**src/rtl/dn_timer_pkg.sv**
```systemverilog
// Shared types and default widths for the down-counting timer controller.
package dn_timer_pkg;

  localparam int unsigned DEF_N     = 8;
  localparam int unsigned DEF_PRE_W = 4;

  // Controller state encoding
  typedef enum logic [1:0] {
    ST_IDLE  = 2'b00,
    ST_RUN   = 2'b01,
    ST_PAUSE = 2'b10
  } state_e;

  // Command bundle from the controller to the counter datapath
  typedef struct packed {
    logic load;
    logic en;
  } cnt_cmd_t;

endpackage

```
**src/rtl/dn_counter_core.sv**
```systemverilog
// Loadable N-bit binary down counter; load has priority over enable.
module dn_counter_core
  import dn_timer_pkg::*;
#(
  parameter int unsigned N = DEF_N
) (
  input  logic         clk,
  input  logic         rstn,
  input  logic         load,
  input  logic [N-1:0] load_val,
  input  logic         en,
  output logic [N-1:0] count_out,
  output logic         zero
);

  logic [N-1:0] count_q, count_d;

  // Next count: reload, decrement or hold
  always_comb begin
    count_d = count_q;
    if (load) begin
      count_d = load_val;
    end else if (en) begin
      count_d = count_q - N'(1);
    end
  end

  // Counter register
  always_ff @(posedge clk or negedge rstn) begin
    if (!rstn) begin
      count_q <= '0;
    end else begin
      count_q <= count_d;
    end
  end

  assign count_out = count_q;
  assign zero      = (count_q == '0);

endmodule

```
**src/rtl/dn_timer_ctrl.sv**
```systemverilog
// Timer controller: turns start/stop/pause/auto-reload controls into counter
// load/enable commands and produces the done pulse and sticky irq.
// Build option: define DN_TIMER_PRESCALE_EN to add a tick prescaler that
// divides RUN-state ticks by prescale+1.
module dn_timer_ctrl
  import dn_timer_pkg::*;
#(
  parameter int unsigned N     = DEF_N,
  parameter int unsigned PRE_W = DEF_PRE_W
) (
  input  logic             clk,
  input  logic             rstn,
  input  logic [N-1:0]     load_val,
  input  logic             start,
  input  logic             stop,
  input  logic             pause,
  input  logic             auto_reload,
  input  logic [PRE_W-1:0] prescale,
  input  logic             irq_ack,
  output logic [N-1:0]     count_out,
  output logic             busy,
  output logic             done,
  output logic             irq
);

  state_e   state_q, state_d;
  logic     busy_q, busy_d;
  logic     done_q, done_d;
  logic     irq_q, irq_d;
  cnt_cmd_t cmd_c;
  logic     zero_c;
  logic     run_adv_c;
  logic     pre_clr_c;
  logic     tick_c;

  // RUN cycle with no command pending: the only cycles that may advance time
  assign run_adv_c = (state_q == ST_RUN) & ~stop & ~start & ~pause;
  assign pre_clr_c = start | stop;

`ifdef DN_TIMER_PRESCALE_EN
  logic [PRE_W-1:0] pre_q, pre_d;

  // Prescaler: one tick every prescale+1 advancing clocks, frozen otherwise
  always_comb begin
    tick_c = run_adv_c & (pre_q >= prescale);
    pre_d  = pre_q;
    if (pre_clr_c) begin
      pre_d = '0;
    end else if (run_adv_c) begin
      pre_d = tick_c ? '0 : pre_q + PRE_W'(1);
    end
  end

  // Prescaler register
  always_ff @(posedge clk or negedge rstn) begin
    if (!rstn) begin
      pre_q <= '0;
    end else begin
      pre_q <= pre_d;
    end
  end
`else
  logic unused_prescale_c;
  assign unused_prescale_c = ^prescale;
  assign tick_c            = run_adv_c;
`endif

  // Next state, counter commands and expiry flags; stop > start > pause
  always_comb begin
    state_d = state_q;
    cmd_c   = '0;
    done_d  = 1'b0;
    unique case (state_q)
      ST_IDLE: begin
        if (!stop && start) begin
          cmd_c.load = 1'b1;
          state_d    = ST_RUN;
        end
      end
      ST_RUN: begin
        if (stop) begin
          state_d = ST_IDLE;
        end else if (start) begin
          cmd_c.load = 1'b1;
        end else if (pause) begin
          state_d = ST_PAUSE;
        end else if (tick_c) begin
          if (zero_c) begin
            done_d = 1'b1;
            if (auto_reload) begin
              cmd_c.load = 1'b1;
            end else begin
              state_d = ST_IDLE;
            end
          end else begin
            cmd_c.en = 1'b1;
          end
        end
      end
      ST_PAUSE: begin
        if (stop) begin
          state_d = ST_IDLE;
        end else if (start) begin
          cmd_c.load = 1'b1;
          state_d    = ST_RUN;
        end else if (!pause) begin
          state_d = ST_RUN;
        end
      end
      default: state_d = ST_IDLE;
    endcase
    busy_d = (state_d != ST_IDLE);
    irq_d  = done_d | (irq_q & ~irq_ack);
  end

  // State and output registers
  always_ff @(posedge clk or negedge rstn) begin
    if (!rstn) begin
      state_q <= ST_IDLE;
      busy_q  <= 1'b0;
      done_q  <= 1'b0;
      irq_q   <= 1'b0;
    end else begin
      state_q <= state_d;
      busy_q  <= busy_d;
      done_q  <= done_d;
      irq_q   <= irq_d;
    end
  end

  dn_counter_core #(
    .N(N)
  ) u_core (
    .clk      (clk),
    .rstn     (rstn),
    .load     (cmd_c.load),
    .load_val (load_val),
    .en       (cmd_c.en),
    .count_out(count_out),
    .zero     (zero_c)
  );

  assign busy = busy_q;
  assign done = done_q;
  assign irq  = irq_q;

endmodule

```
**config.mk**
```make
export PLATFORM = ihp-sg13g2
export DESIGN_NAME = dn_timer_ctrl
export DESIGN_NICKNAME = d
export VERILOG_FILES = /design/src/rtl/dn_timer_pkg.sv /design/src/rtl/dn_counter_core.sv /design/src/rtl/dn_timer_ctrl.sv
export SDC_FILE = /design/constraint.sdc
export NUM_CORES = 1
export LEC_CHECK = 0
export BUFFER_PORTS_ARGS = -buffer_cell sg13g2_buf_2
export CAP_MARGIN = 20
export CORE_AREA = 20 20 83 86
export DETAILED_ROUTE_END_ITERATION = 10
export DIE_AREA = 0 0 103 106
export PLACE_DENSITY = 0.67
export SLEW_MARGIN = 30
export SYNTH_ARGS = -nofsm -noshare
export SYNTH_HDL_FRONTEND = slang
export SYNTH_SLANG_ARGS = --single-unit
```
**constraint.sdc**
```tcl
create_clock -name clk -period 1.7 [get_ports clk]
set_input_delay 0.34 -clock clk [delete_from_list [all_inputs] [get_ports clk]]
set_output_delay 0.34 -clock clk [all_outputs]
set_load 0.05 [all_outputs]
```
==> impl_metrics.env, run 1 <==
export IMPL_setup_viol=0
export IMPL_wl_metal3_um=1290
export IMPL_peakVddDrop_mv=2.77
export IMPL_hold_slack_ps=303
export IMPL_syn_to_final_growth_pct=19.7
export IMPL_globalRouteTotalUtil=0.0335
export IMPL_avgViaCountPerCell=5.86
export IMPL_dr_pass1_iters=4
export IMPL_fin_crit_sh=0.760
export IMPL_slew_headroom=0.896
export IMPL_crit_chain="nor3_1 -> nand3_1 -> o21ai_1 -> buf_1 -> buf_1 -> a21oi_1 -> a21o_1"
export IMPL_drt_iter0_markers=52
export IMPL_finClkSkew_ps=12.7
export IMPL_holdBufCountCts=0
export IMPL_final_common_cell="buf_2"
export IMPL_synth_area_per_cell_um2=16.7
export IMPL_maxCapViolations=0
export IMPL_drive_gt1_frac=0.282
export IMPL_cp_required_ps=1780
export IMPL_final_design_area_no_fill_mm2=0.00156
export IMPL_cts_tree="done"
export IMPL_port_buffers=25
export IMPL_clock_fmax_mhz=775
export IMPL_ys_warn_count=1
export IMPL_crit_buf_inv=2
export IMPL_dp_hpwl_um=2030
export IMPL_critical_path_top_delay_family="simple AND/OR/NAND/NOR gates"
export IMPL_cp_num_cells=7
export IMPL_worst_pin_slew_ps=260
export IMPL_place_ws_ps=267
export IMPL_post_cts_setup_buffers=0
export IMPL_rsz0062_at_grt="false"
export IMPL_cts_path_max_buffers=2
export IMPL_slew_violations=0
export IMPL_layout_setup_ws_ps=409
export IMPL_cpPeakStageDelay_ps=240
export IMPL_synth_seq_cells=13
export IMPL_drc=0
export IMPL_clkTransAtPathRegs_ps=90
export IMPL_final_cell_mix="buf_2, dfrbpq_1, o21ai_1"
export IMPL_cts_root_buf="buf_2"
export IMPL_min_path_cells=3
export IMPL_synth_cell_types=24
export IMPL_cp_start_kind="register"
export IMPL_crit_top_cell="buf_1"
export IMPL_r2r_slack_ps=410
export IMPL_setup_tns_ps=0
export IMPL_grt_pass1_vias=657
export IMPL_start_util=0.346
export IMPL_ant_nets=0
export IMPL_fp_dieW_um=103
export IMPL_fillers=235
export IMPL_antenna_found_initial=0
export IMPL_syn_inst=78
export IMPL_grt_first_pass_wirelength_um=3920
export IMPL_core_area_mm2=0.00377
export IMPL_drv_fanout=0
export IMPL_taps=0
export IMPL_regArea_um2=637
export IMPL_ios=30
export IMPL_hp_class="in -> reg"
export IMPL_multi_input_area_um2=626
export IMPL_placed_area_mm2=0.00153
export IMPL_timing_final_crit_period_ps=1290
export IMPL_power_density_mw_per_mm2=463
export IMPL_synthesis_nets=97
export IMPL_outcome="completed"
export IMPL_num_antenna_cells=0
export IMPL_std_cell_rows=16
export IMPL_syn_area_mm2=0.00131
export IMPL_htree_num_levels=1
export IMPL_grt_max_degree=9
export IMPL_p_leak_uw=0.145
export IMPL_clock_latency_ps=180
export IMPL_worstPathArrival_ps=1370
export IMPL_reg2regPathDepth=7
export IMPL_finalHoldViolations=0
export IMPL_clock_sinks=13
export IMPL_dieArea_mm2=0.0109
export IMPL_final_cells=110
export IMPL_cts_buffers=3
export IMPL_worstSetupPathType="reg -> reg"
export IMPL_wl_um=2520
export IMPL_final_nets=130
export IMPL_dp_cells=106
export IMPL_critPathSlowestCell="dfrbpq_1"
export IMPL_dieHeight_um=106
export IMPL_avgRoutedWirePerCell_um=22.9
export IMPL_crit_path_end_kind="register"
export IMPL_vias=645
export IMPL_seq_area_frac_synth=0.488
export IMPL_ctsResizeCount=0
export IMPL_gp_congestion=0.513
export IMPL_critPathMaxFanout=6
export IMPL_wl_metal2_um=1220
export IMPL_overflow=0
export IMPL_route_metal4_wl_um=13
cell usage after synthesis:
library cell | number | area (um2)
a21o_1 | 3 | 38.1
a21oi_1 | 7 | 63.5
and2_1 | 1 | 9.07
and3_1 | 2 | 25.4
buf_4 | 1 | 14.5
buf_8 | 1 | 23.6
dfrbpq_1 | 13 | 637
inv_1 | 1 | 5.44
mux2_1 | 2 | 36.3
mux2_2 | 1 | 20.0
nand2_1 | 6 | 43.5
nand2b_1 | 3 | 27.2
nand3_1 | 4 | 36.3
nand4_1 | 1 | 10.9
nor2_1 | 7 | 50.8
nor2b_1 | 2 | 18.1
nor3_1 | 6 | 54.4
nor3_2 | 1 | 16.3
nor4_1 | 1 | 10.9
nor4_2 | 1 | 21.8
o21ai_1 | 10 | 90.7
or2_1 | 1 | 9.07
or4_1 | 2 | 29.0
xor2_1 | 1 | 14.5
kinds of logic after synthesis:
family | Yosys count | synth area share
AND/OR/NAND/NOR | 38 | 0.278
buffers and inverters | 3 | 0.0333
XOR/XNOR | 1 | 0.0111
flip-flops | 13 | 0.488
AO/OA/AOI/OAI | 20 | 0.147
multiplexers | 3 | 0.0431
cell type report:
class                           count  share of cell area
Multi-Input combinational cell     62               0.400
Clock buffer                        3              0.0174
Inverter                            1             0.00348
Timing Repair Buffer               30               0.168
Sequential cell                    13               0.407
Clock inverter                      1             0.00348
metal layers:
layer	GRT usage	share of wire	vias to the layer above
Metal1	-	-	355
Metal2	0.0713	0.48	288
Metal3	0.0635	0.51	2
Metal4	0	0.0052	0
Metal5	0	0	-
per-stage QoR:
stage / util / total power (uW)
after floorplan: - / 579
after global placement: 0.406 / 629
after detailed placement: 0.406 / 631
after CTS: 0.414 / 728
after global routing: 0.414 / 751
final: 0.414 / 724
state kept, by name (all words and copies together) (netlist names):
| name | count |
|---|---|
| u_core.count_out | 8 |
| state_q | 2 |
| busy | 1 |
| done | 1 |
| irq | 1 |
worst register-to-register path: stages (launching register included):
cell and delay, ps:
dfrbpq_1 240, nor3_1 230, nand3_1 140, o21ai_1 130, buf_1 170, buf_1 130, a21oi_1 50, a21o_1 110
worst paths after layout:
| kind | start | endpoint |
|---|---|---|
| max | u_core.count_out[3]$_DFFE_PN0P_ | u_core.count_out[1]$_DFFE_PN0P_ |
| min | load_val[2] | u_core.count_out[2]$_DFFE_PN0P_ |
| max reg2reg | u_core.count_out[3]$_DFFE_PN0P_ | u_core.count_out[1]$_DFFE_PN0P_ |
| min reg2reg | irq$_DFF_PN0_ | irq$_DFF_PN0_ |
| max in group asynchronous | rstn | u_core.count_out[7]$_DFFE_PN0P_ |
| min in group asynchronous | rstn | u_core.count_out[1]$_DFFE_PN0P_ |
power by group:
group | switching, uW | internal, uW | total, uW
clock | 66.6 | 37.4 | 104
combinational | 91.6 | 55.4 | 147
sequential | 27.6 | 446 | 473
total | 186 | 538 | 724
Power figures use the tool's default switching activity.
==> inputs of run 2 (changes only) <==
--- a/config.mk
+++ b/config.mk
@@ -10,7 +10,7 @@
 export CORE_AREA = 20 20 83 86
 export DETAILED_ROUTE_END_ITERATION = 10
 export DIE_AREA = 0 0 103 106
-export PLACE_DENSITY = 0.67
+export PLACE_DENSITY = 0.7
 export SLEW_MARGIN = 30
 export SYNTH_ARGS = -nofsm -noshare
 export SYNTH_HDL_FRONTEND = slang
==> constraint.sdc (replaced) <==
create_clock -name clk -period 1.05 [get_ports clk]
set_input_delay 0.21 -clock clk [delete_from_list [all_inputs] [get_ports clk]]
set_output_delay 0.21 -clock clk [all_outputs]
set_load 0.05 [all_outputs]
==> run 2 against run 1 <==
Final cell count up 20%. Die area stayed put. Routed wire length up 18%. The run now ends with setup timing unresolved. First-iteration DRC count decreased by 7.7%. Via count increased by 12%. Final area grew 14%. Sequential share of layout area fell by 4.8 points.
==> impl_metrics.env, run 2 (same netlist as run 1, synthesis figures left out) <==
export IMPL_finalHoldViolations=0
export IMPL_std_cell_rows=16
export IMPL_final_nets=152
export IMPL_worst_pin_slew_ps=195
export IMPL_critPathMaxFanout=4
export IMPL_cp_startpoint="u_core.count_out[0]$_DFFE_PN0P_"
export IMPL_cts_buffers=3
export IMPL_maxCapViolations=0
export IMPL_cp_required_ps=1110
export IMPL_worstPathArrival_ps=1160
export IMPL_fillers=247
export IMPL_p_leak_uw=0.129
export IMPL_dieHeight_um=106
export IMPL_ant_nets=0
export IMPL_final_cell_mix="buf_2, buf_1, o21ai_1, dfrbpq_1, nor2_1"
export IMPL_rsz0062_at_grt="true"
export IMPL_worstSetupPathType="reg -> reg"
export IMPL_hold_slack_ps=191
export IMPL_fin_crit_sh=1.05
export IMPL_avgViaCountPerCell=5.48
export IMPL_grt_max_degree=9
export IMPL_syn_to_final_growth_pct=36.8
export IMPL_power_density_mw_per_mm2=681
export IMPL_cts_tree="done"
export IMPL_vias=724
export IMPL_grt_first_pass_wirelength_um=4780
export IMPL_largest_reg_flops=8
export IMPL_dieArea_mm2=0.0109
export IMPL_setup_viol=7
export IMPL_drc=0
export IMPL_avgRoutedWirePerCell_um=22.5
export IMPL_drive_gt1_frac=0.364
export IMPL_outcome="finished, violations left"
export IMPL_clock_sinks=13
export IMPL_dp_hpwl_um=2410
export IMPL_final_cells=132
export IMPL_start_util=0.346
export IMPL_htree_num_levels=1
export IMPL_clkTransAtPathRegs_ps=70
export IMPL_globalRouteTotalUtil=0.0406
export IMPL_fp_dieW_um=103
export IMPL_finClkSkew_ps=0.870
export IMPL_slew_headroom=0.922
export IMPL_layout_setup_ws_ps=-51.9
export IMPL_dp_cells=127
export IMPL_cts_path_max_buffers=2
export IMPL_hold_start="load_val[2]"
export IMPL_port_buffers=25
export IMPL_clock_fmax_mhz=908
export IMPL_antenna_found_initial=0
export IMPL_taps=0
export IMPL_gp_congestion=0.556
export IMPL_drt_iter0_markers=48
export IMPL_drv_fanout=0
export IMPL_violations="setup timing"
export IMPL_grt_pass1_vias=766
export IMPL_wl_um=2980
export IMPL_num_antenna_cells=0
export IMPL_setup_tns_ps=-233
export IMPL_hp_class="in -> reg"
export IMPL_core_area_mm2=0.00377
export IMPL_cts_root_buf="buf_2"
export IMPL_ios=30
export IMPL_overflow=0
export IMPL_final_common_cell="buf_2"
export IMPL_crit_path_end_kind="register"
export IMPL_peakVddDrop_mv=5.05
export IMPL_cp_start_kind="register"
export IMPL_slew_violations=0
export IMPL_holdBufCountCts=0
export IMPL_timing_final_crit_period_ps=1100
export IMPL_dr_pass1_iters=4
export IMPL_timing_rr_start="u_core.count_out[0]$_DFFE_PN0P_"
export IMPL_clock_latency_ps=170
==> run 2: path summary, 6_finish.rpt <==
path | to | slack (ps) | cells past startpoint
worst min-delay path | u_core.count_out[2]$_DFFE_PN0P_ | 190 | 3
worst min register to register | irq$_DFF_PN0_ | 320 | 2
worst max register to register | u_core.count_out[4]$_DFFE_PN0P_ | -50 | 5
min in group asynchronous | u_core.count_out[1]$_DFFE_PN0P_ | 280 | 1
worst max-delay path | u_core.count_out[4]$_DFFE_PN0P_ | -50 | 5
max in group asynchronous | u_core.count_out[4]$_DFFE_PN0P_ | 580 | 2
==> run 2: metal layers <==
metal   routed length, um  up-vias  global-route usage
Metal5                  0        -                   0
Metal4                 29        0                   0
Metal3               1290        8              0.0622
Metal2               1650      316               0.107
Metal1                  -      400                   -
==> run 2: metrics by stage <==
step	instance area, um2	setup WS (ps)	power (uW)	util
3_5_place_dp	1700	-160	1060	0.451
2_1_floorplan	1320	-166	945	-
4_1_cts	1770	-35.4	1220	0.470
6_report	1790	-51.9	1220	0.474
3_3_place_gp	1700	-144	1060	0.451
5_1_grt	1790	-132	1270	0.474
==> run 2: repair_timing <==
| item | in CTS | in global routing |
|---|---|---|
| resized for setup | 4 | 6 |
| setup buffers | 2 | 0 |
| pin swaps | 7 | 5 |
| setup endpoints to repair | 6 | 10 |
| endpoints found under the hold margin | 0 | 0 |
==> run 2: power breakdown <==
group          internal, uW  switching [uW]
sequential              727            18.3
clock                  60.2            96.2
combinational           117             198
total                   904             312
==> run 2: worst max-delay path, cell delays in order (launching register included) <==
cell and delay, ps:
dfrbpq_2 200, nor4_2 130, nand3_1 180, o21ai_1 160
buf_2 140, mux2_2 180
==> run 2: cell type report <==
cell class	count	area [um2]	share of cell area
multi-input combinational	62	666	0.373
inverter	1	5.44	0.00305
clock inverter	1	5.44	0.00305
sequential	13	642	0.359
timing repair buffer	52	441	0.247
clock buffer	3	27.2	0.0152
==> inputs of run 3 (changes only) <==
--- a/config.mk
+++ b/config.mk
@@ -7,10 +7,13 @@
 export LEC_CHECK = 0
 export BUFFER_PORTS_ARGS = -buffer_cell sg13g2_buf_2
 export CAP_MARGIN = 20
+export CELL_PAD_IN_SITES_DETAIL_PLACEMENT = 1
+export CELL_PAD_IN_SITES_GLOBAL_PLACEMENT = 1
 export CORE_AREA = 20 20 83 86
 export DETAILED_ROUTE_END_ITERATION = 10
 export DIE_AREA = 0 0 103 106
-export PLACE_DENSITY = 0.7
+export HOLD_SLACK_MARGIN = 0.06
+export PLACE_DENSITY = 0.84
 export SLEW_MARGIN = 30
 export SYNTH_ARGS = -nofsm -noshare
 export SYNTH_HDL_FRONTEND = slang
==> run 3 against run 2 <==
The run still ends with setup timing unresolved. Setup slack got worse by 39 ps. Combinational power increased by 2%. Sequential share of layout area decreased by 1.3 points. Final cell count increased by 4.5%. Register-to-register slack got worse by 40 ps. Routed wire length increased by 12%. Sequential cell count unchanged. Final area increased by 3.8%. Clock power increased by 8%. First-iteration DRC count increased by 38%. Clock skew increased by 3.6 ps. Count of clock-buffer cells in the layout unchanged.
==> impl_metrics.env, run 3 (same netlist as run 1, synthesis figures left out) <==
export IMPL_cts_tree="done"
export IMPL_power_density_mw_per_mm2=667
export IMPL_drv_fanout=0
export IMPL_p_total_uw=1240
export IMPL_route_metal4_wl_um=22
export IMPL_critPathMaxFanout=3
export IMPL_violations="setup timing"
export IMPL_dieHeight_um=106
export IMPL_clock_fmax_mhz=877
export IMPL_syn_to_final_growth_pct=41.9
export IMPL_vias=732
export IMPL_dieArea_mm2=0.0109
export IMPL_num_antenna_cells=0
export IMPL_maxCapViolations=0
export IMPL_dr_pass1_iters=4
export IMPL_finClkSkew_ps=4.47
export IMPL_final_nets=158
export IMPL_placed_area_mm2=0.00172
export IMPL_cp_required_ps=1130
export IMPL_timing_final_crit_period_ps=1140
export IMPL_drt_iter0_markers=66
export IMPL_clkTransAtPathRegs_ps=80
export IMPL_rsz0062_at_grt="true"
export IMPL_worstPathArrival_ps=1220
export IMPL_finalHoldViolations=0
export IMPL_avgViaCountPerCell=5.30
export IMPL_largest_reg_flops=8
export IMPL_outcome="finished, violations left"
export IMPL_grt_first_pass_wirelength_um=5280
export IMPL_final_util=0.491
export IMPL_gp_congestion=0.513
export IMPL_slew_violations=0
export IMPL_globalRouteTotalUtil=0.0452
export IMPL_crit_path_end_kind="register"
export IMPL_final_design_area_no_fill_mm2=0.00185
export IMPL_final_common_cell="buf_2"
export IMPL_final_cell_mix="buf_2, buf_1, o21ai_1, dfrbpq_1"
export IMPL_drive_gt1_frac=0.355
export IMPL_cts_root_buf="buf_2"
export IMPL_taps=0
export IMPL_htree_num_levels=1
export IMPL_layout_setup_ws_ps=-90.6
export IMPL_start_util=0.346
export IMPL_avgRoutedWirePerCell_um=24.0
export IMPL_clock_latency_ps=180
export IMPL_setup_tns_ps=-336
export IMPL_setup_viol=6
export IMPL_fp_dieW_um=103
export IMPL_slew_headroom=0.923
export IMPL_dp_hpwl_um=2570
export IMPL_hp_class="in -> reg"
export IMPL_drc=0
export IMPL_grt_max_degree=9
export IMPL_p_leak_uw=0.113
export IMPL_ant_nets=0
export IMPL_antenna_found_initial=0
export IMPL_fin_crit_sh=1.09
export IMPL_worst_pin_slew_ps=193
export IMPL_wl_metal2_um=2140
export IMPL_core_area_mm2=0.00377
export IMPL_peakVddDrop_mv=3.75
export IMPL_cts_path_max_buffers=2
export IMPL_worstSetupPathType="reg -> reg"
export IMPL_ios=30
export IMPL_port_buffers=25
export IMPL_overflow=0
export IMPL_std_cell_rows=16
export IMPL_holdBufCountCts=0
export IMPL_clock_sinks=13
export IMPL_grt_pass1_vias=783
export IMPL_cp_start_kind="register"
export IMPL_cts_buffers=3
export IMPL_wl_metal3_um=1150
export IMPL_wl_um=3320
-- run 3: routing by layer --
layer / up-vias / global-route usage / share of wire
Metal2: 307 / 0.132 / 0.65
Metal1: 413 / - / -
Metal5: - / 0 / 0
Metal3: 12 / 0.0596 / 0.35
Metal4: 0 / 0 / 0.0066
-- run 3: final timing paths --
| check | from | slack, ps | end | depth (start not counted) |
|---|---|---|---|---|
| setup / recovery | u_core.count_out[0]$_DFFE_PN0P_ | -90 | u_core.count_out[4]$_DFFE_PN0P_ | 6 |
| hold / removal | load_val[0] | 180 | u_core.count_out[0]$_DFFE_PN0P_ | 3 |
| setup reg to reg | u_core.count_out[0]$_DFFE_PN0P_ | -90 | u_core.count_out[4]$_DFFE_PN0P_ | 6 |
| hold reg to reg | irq$_DFF_PN0_ | 310 | irq$_DFF_PN0_ | 2 |
| max in group asynchronous | rstn | 590 | state_q[0]$_DFF_PN0_ | 2 |
| min in group asynchronous | rstn | 250 | u_core.count_out[0]$_DFFE_PN0P_ | 1 |
-- run 3: repair_timing --
item                       4_1_cts  5_1_grt
setup buffers                    4        1
gates resized for setup          3       10
setup endpoints to repair        7       10
pin swaps                        6        5
-- run 3: power by group --
part | switching [uW] | internal, uW
Clock | 110 | 60.6
Combinational | 200 | 122
Sequential | 19.9 | 725
Total | 329 | 908
-- run 3: area by class of cell --
class,count,area [um2]
fill,290,1920
clock buffer,3,27.2
sequential,13,642
clock inverter,1,5.44
timing repair buffer,58,519
inverter,1,5.44
multi-input combinational,62,655
-- run 3: worst max-delay path, cell delays in order, from the launching register on --
cell      delay (ps)
dfrbpq_2         210
nor4_2           130
nand3_1          150
buf_2            120
nor3_1           110
mux2_1           190
mux2_2           130
-- run 3: through the flow --
step	instances	hold WS [ps]	worst slack [ps]
after CTS	137	177	-72.9
after global placement	129	285	-179
after floorplan	78	300	-166
after detailed placement	129	287	-193
final	138	184	-90.6
after global routing	138	168	-182
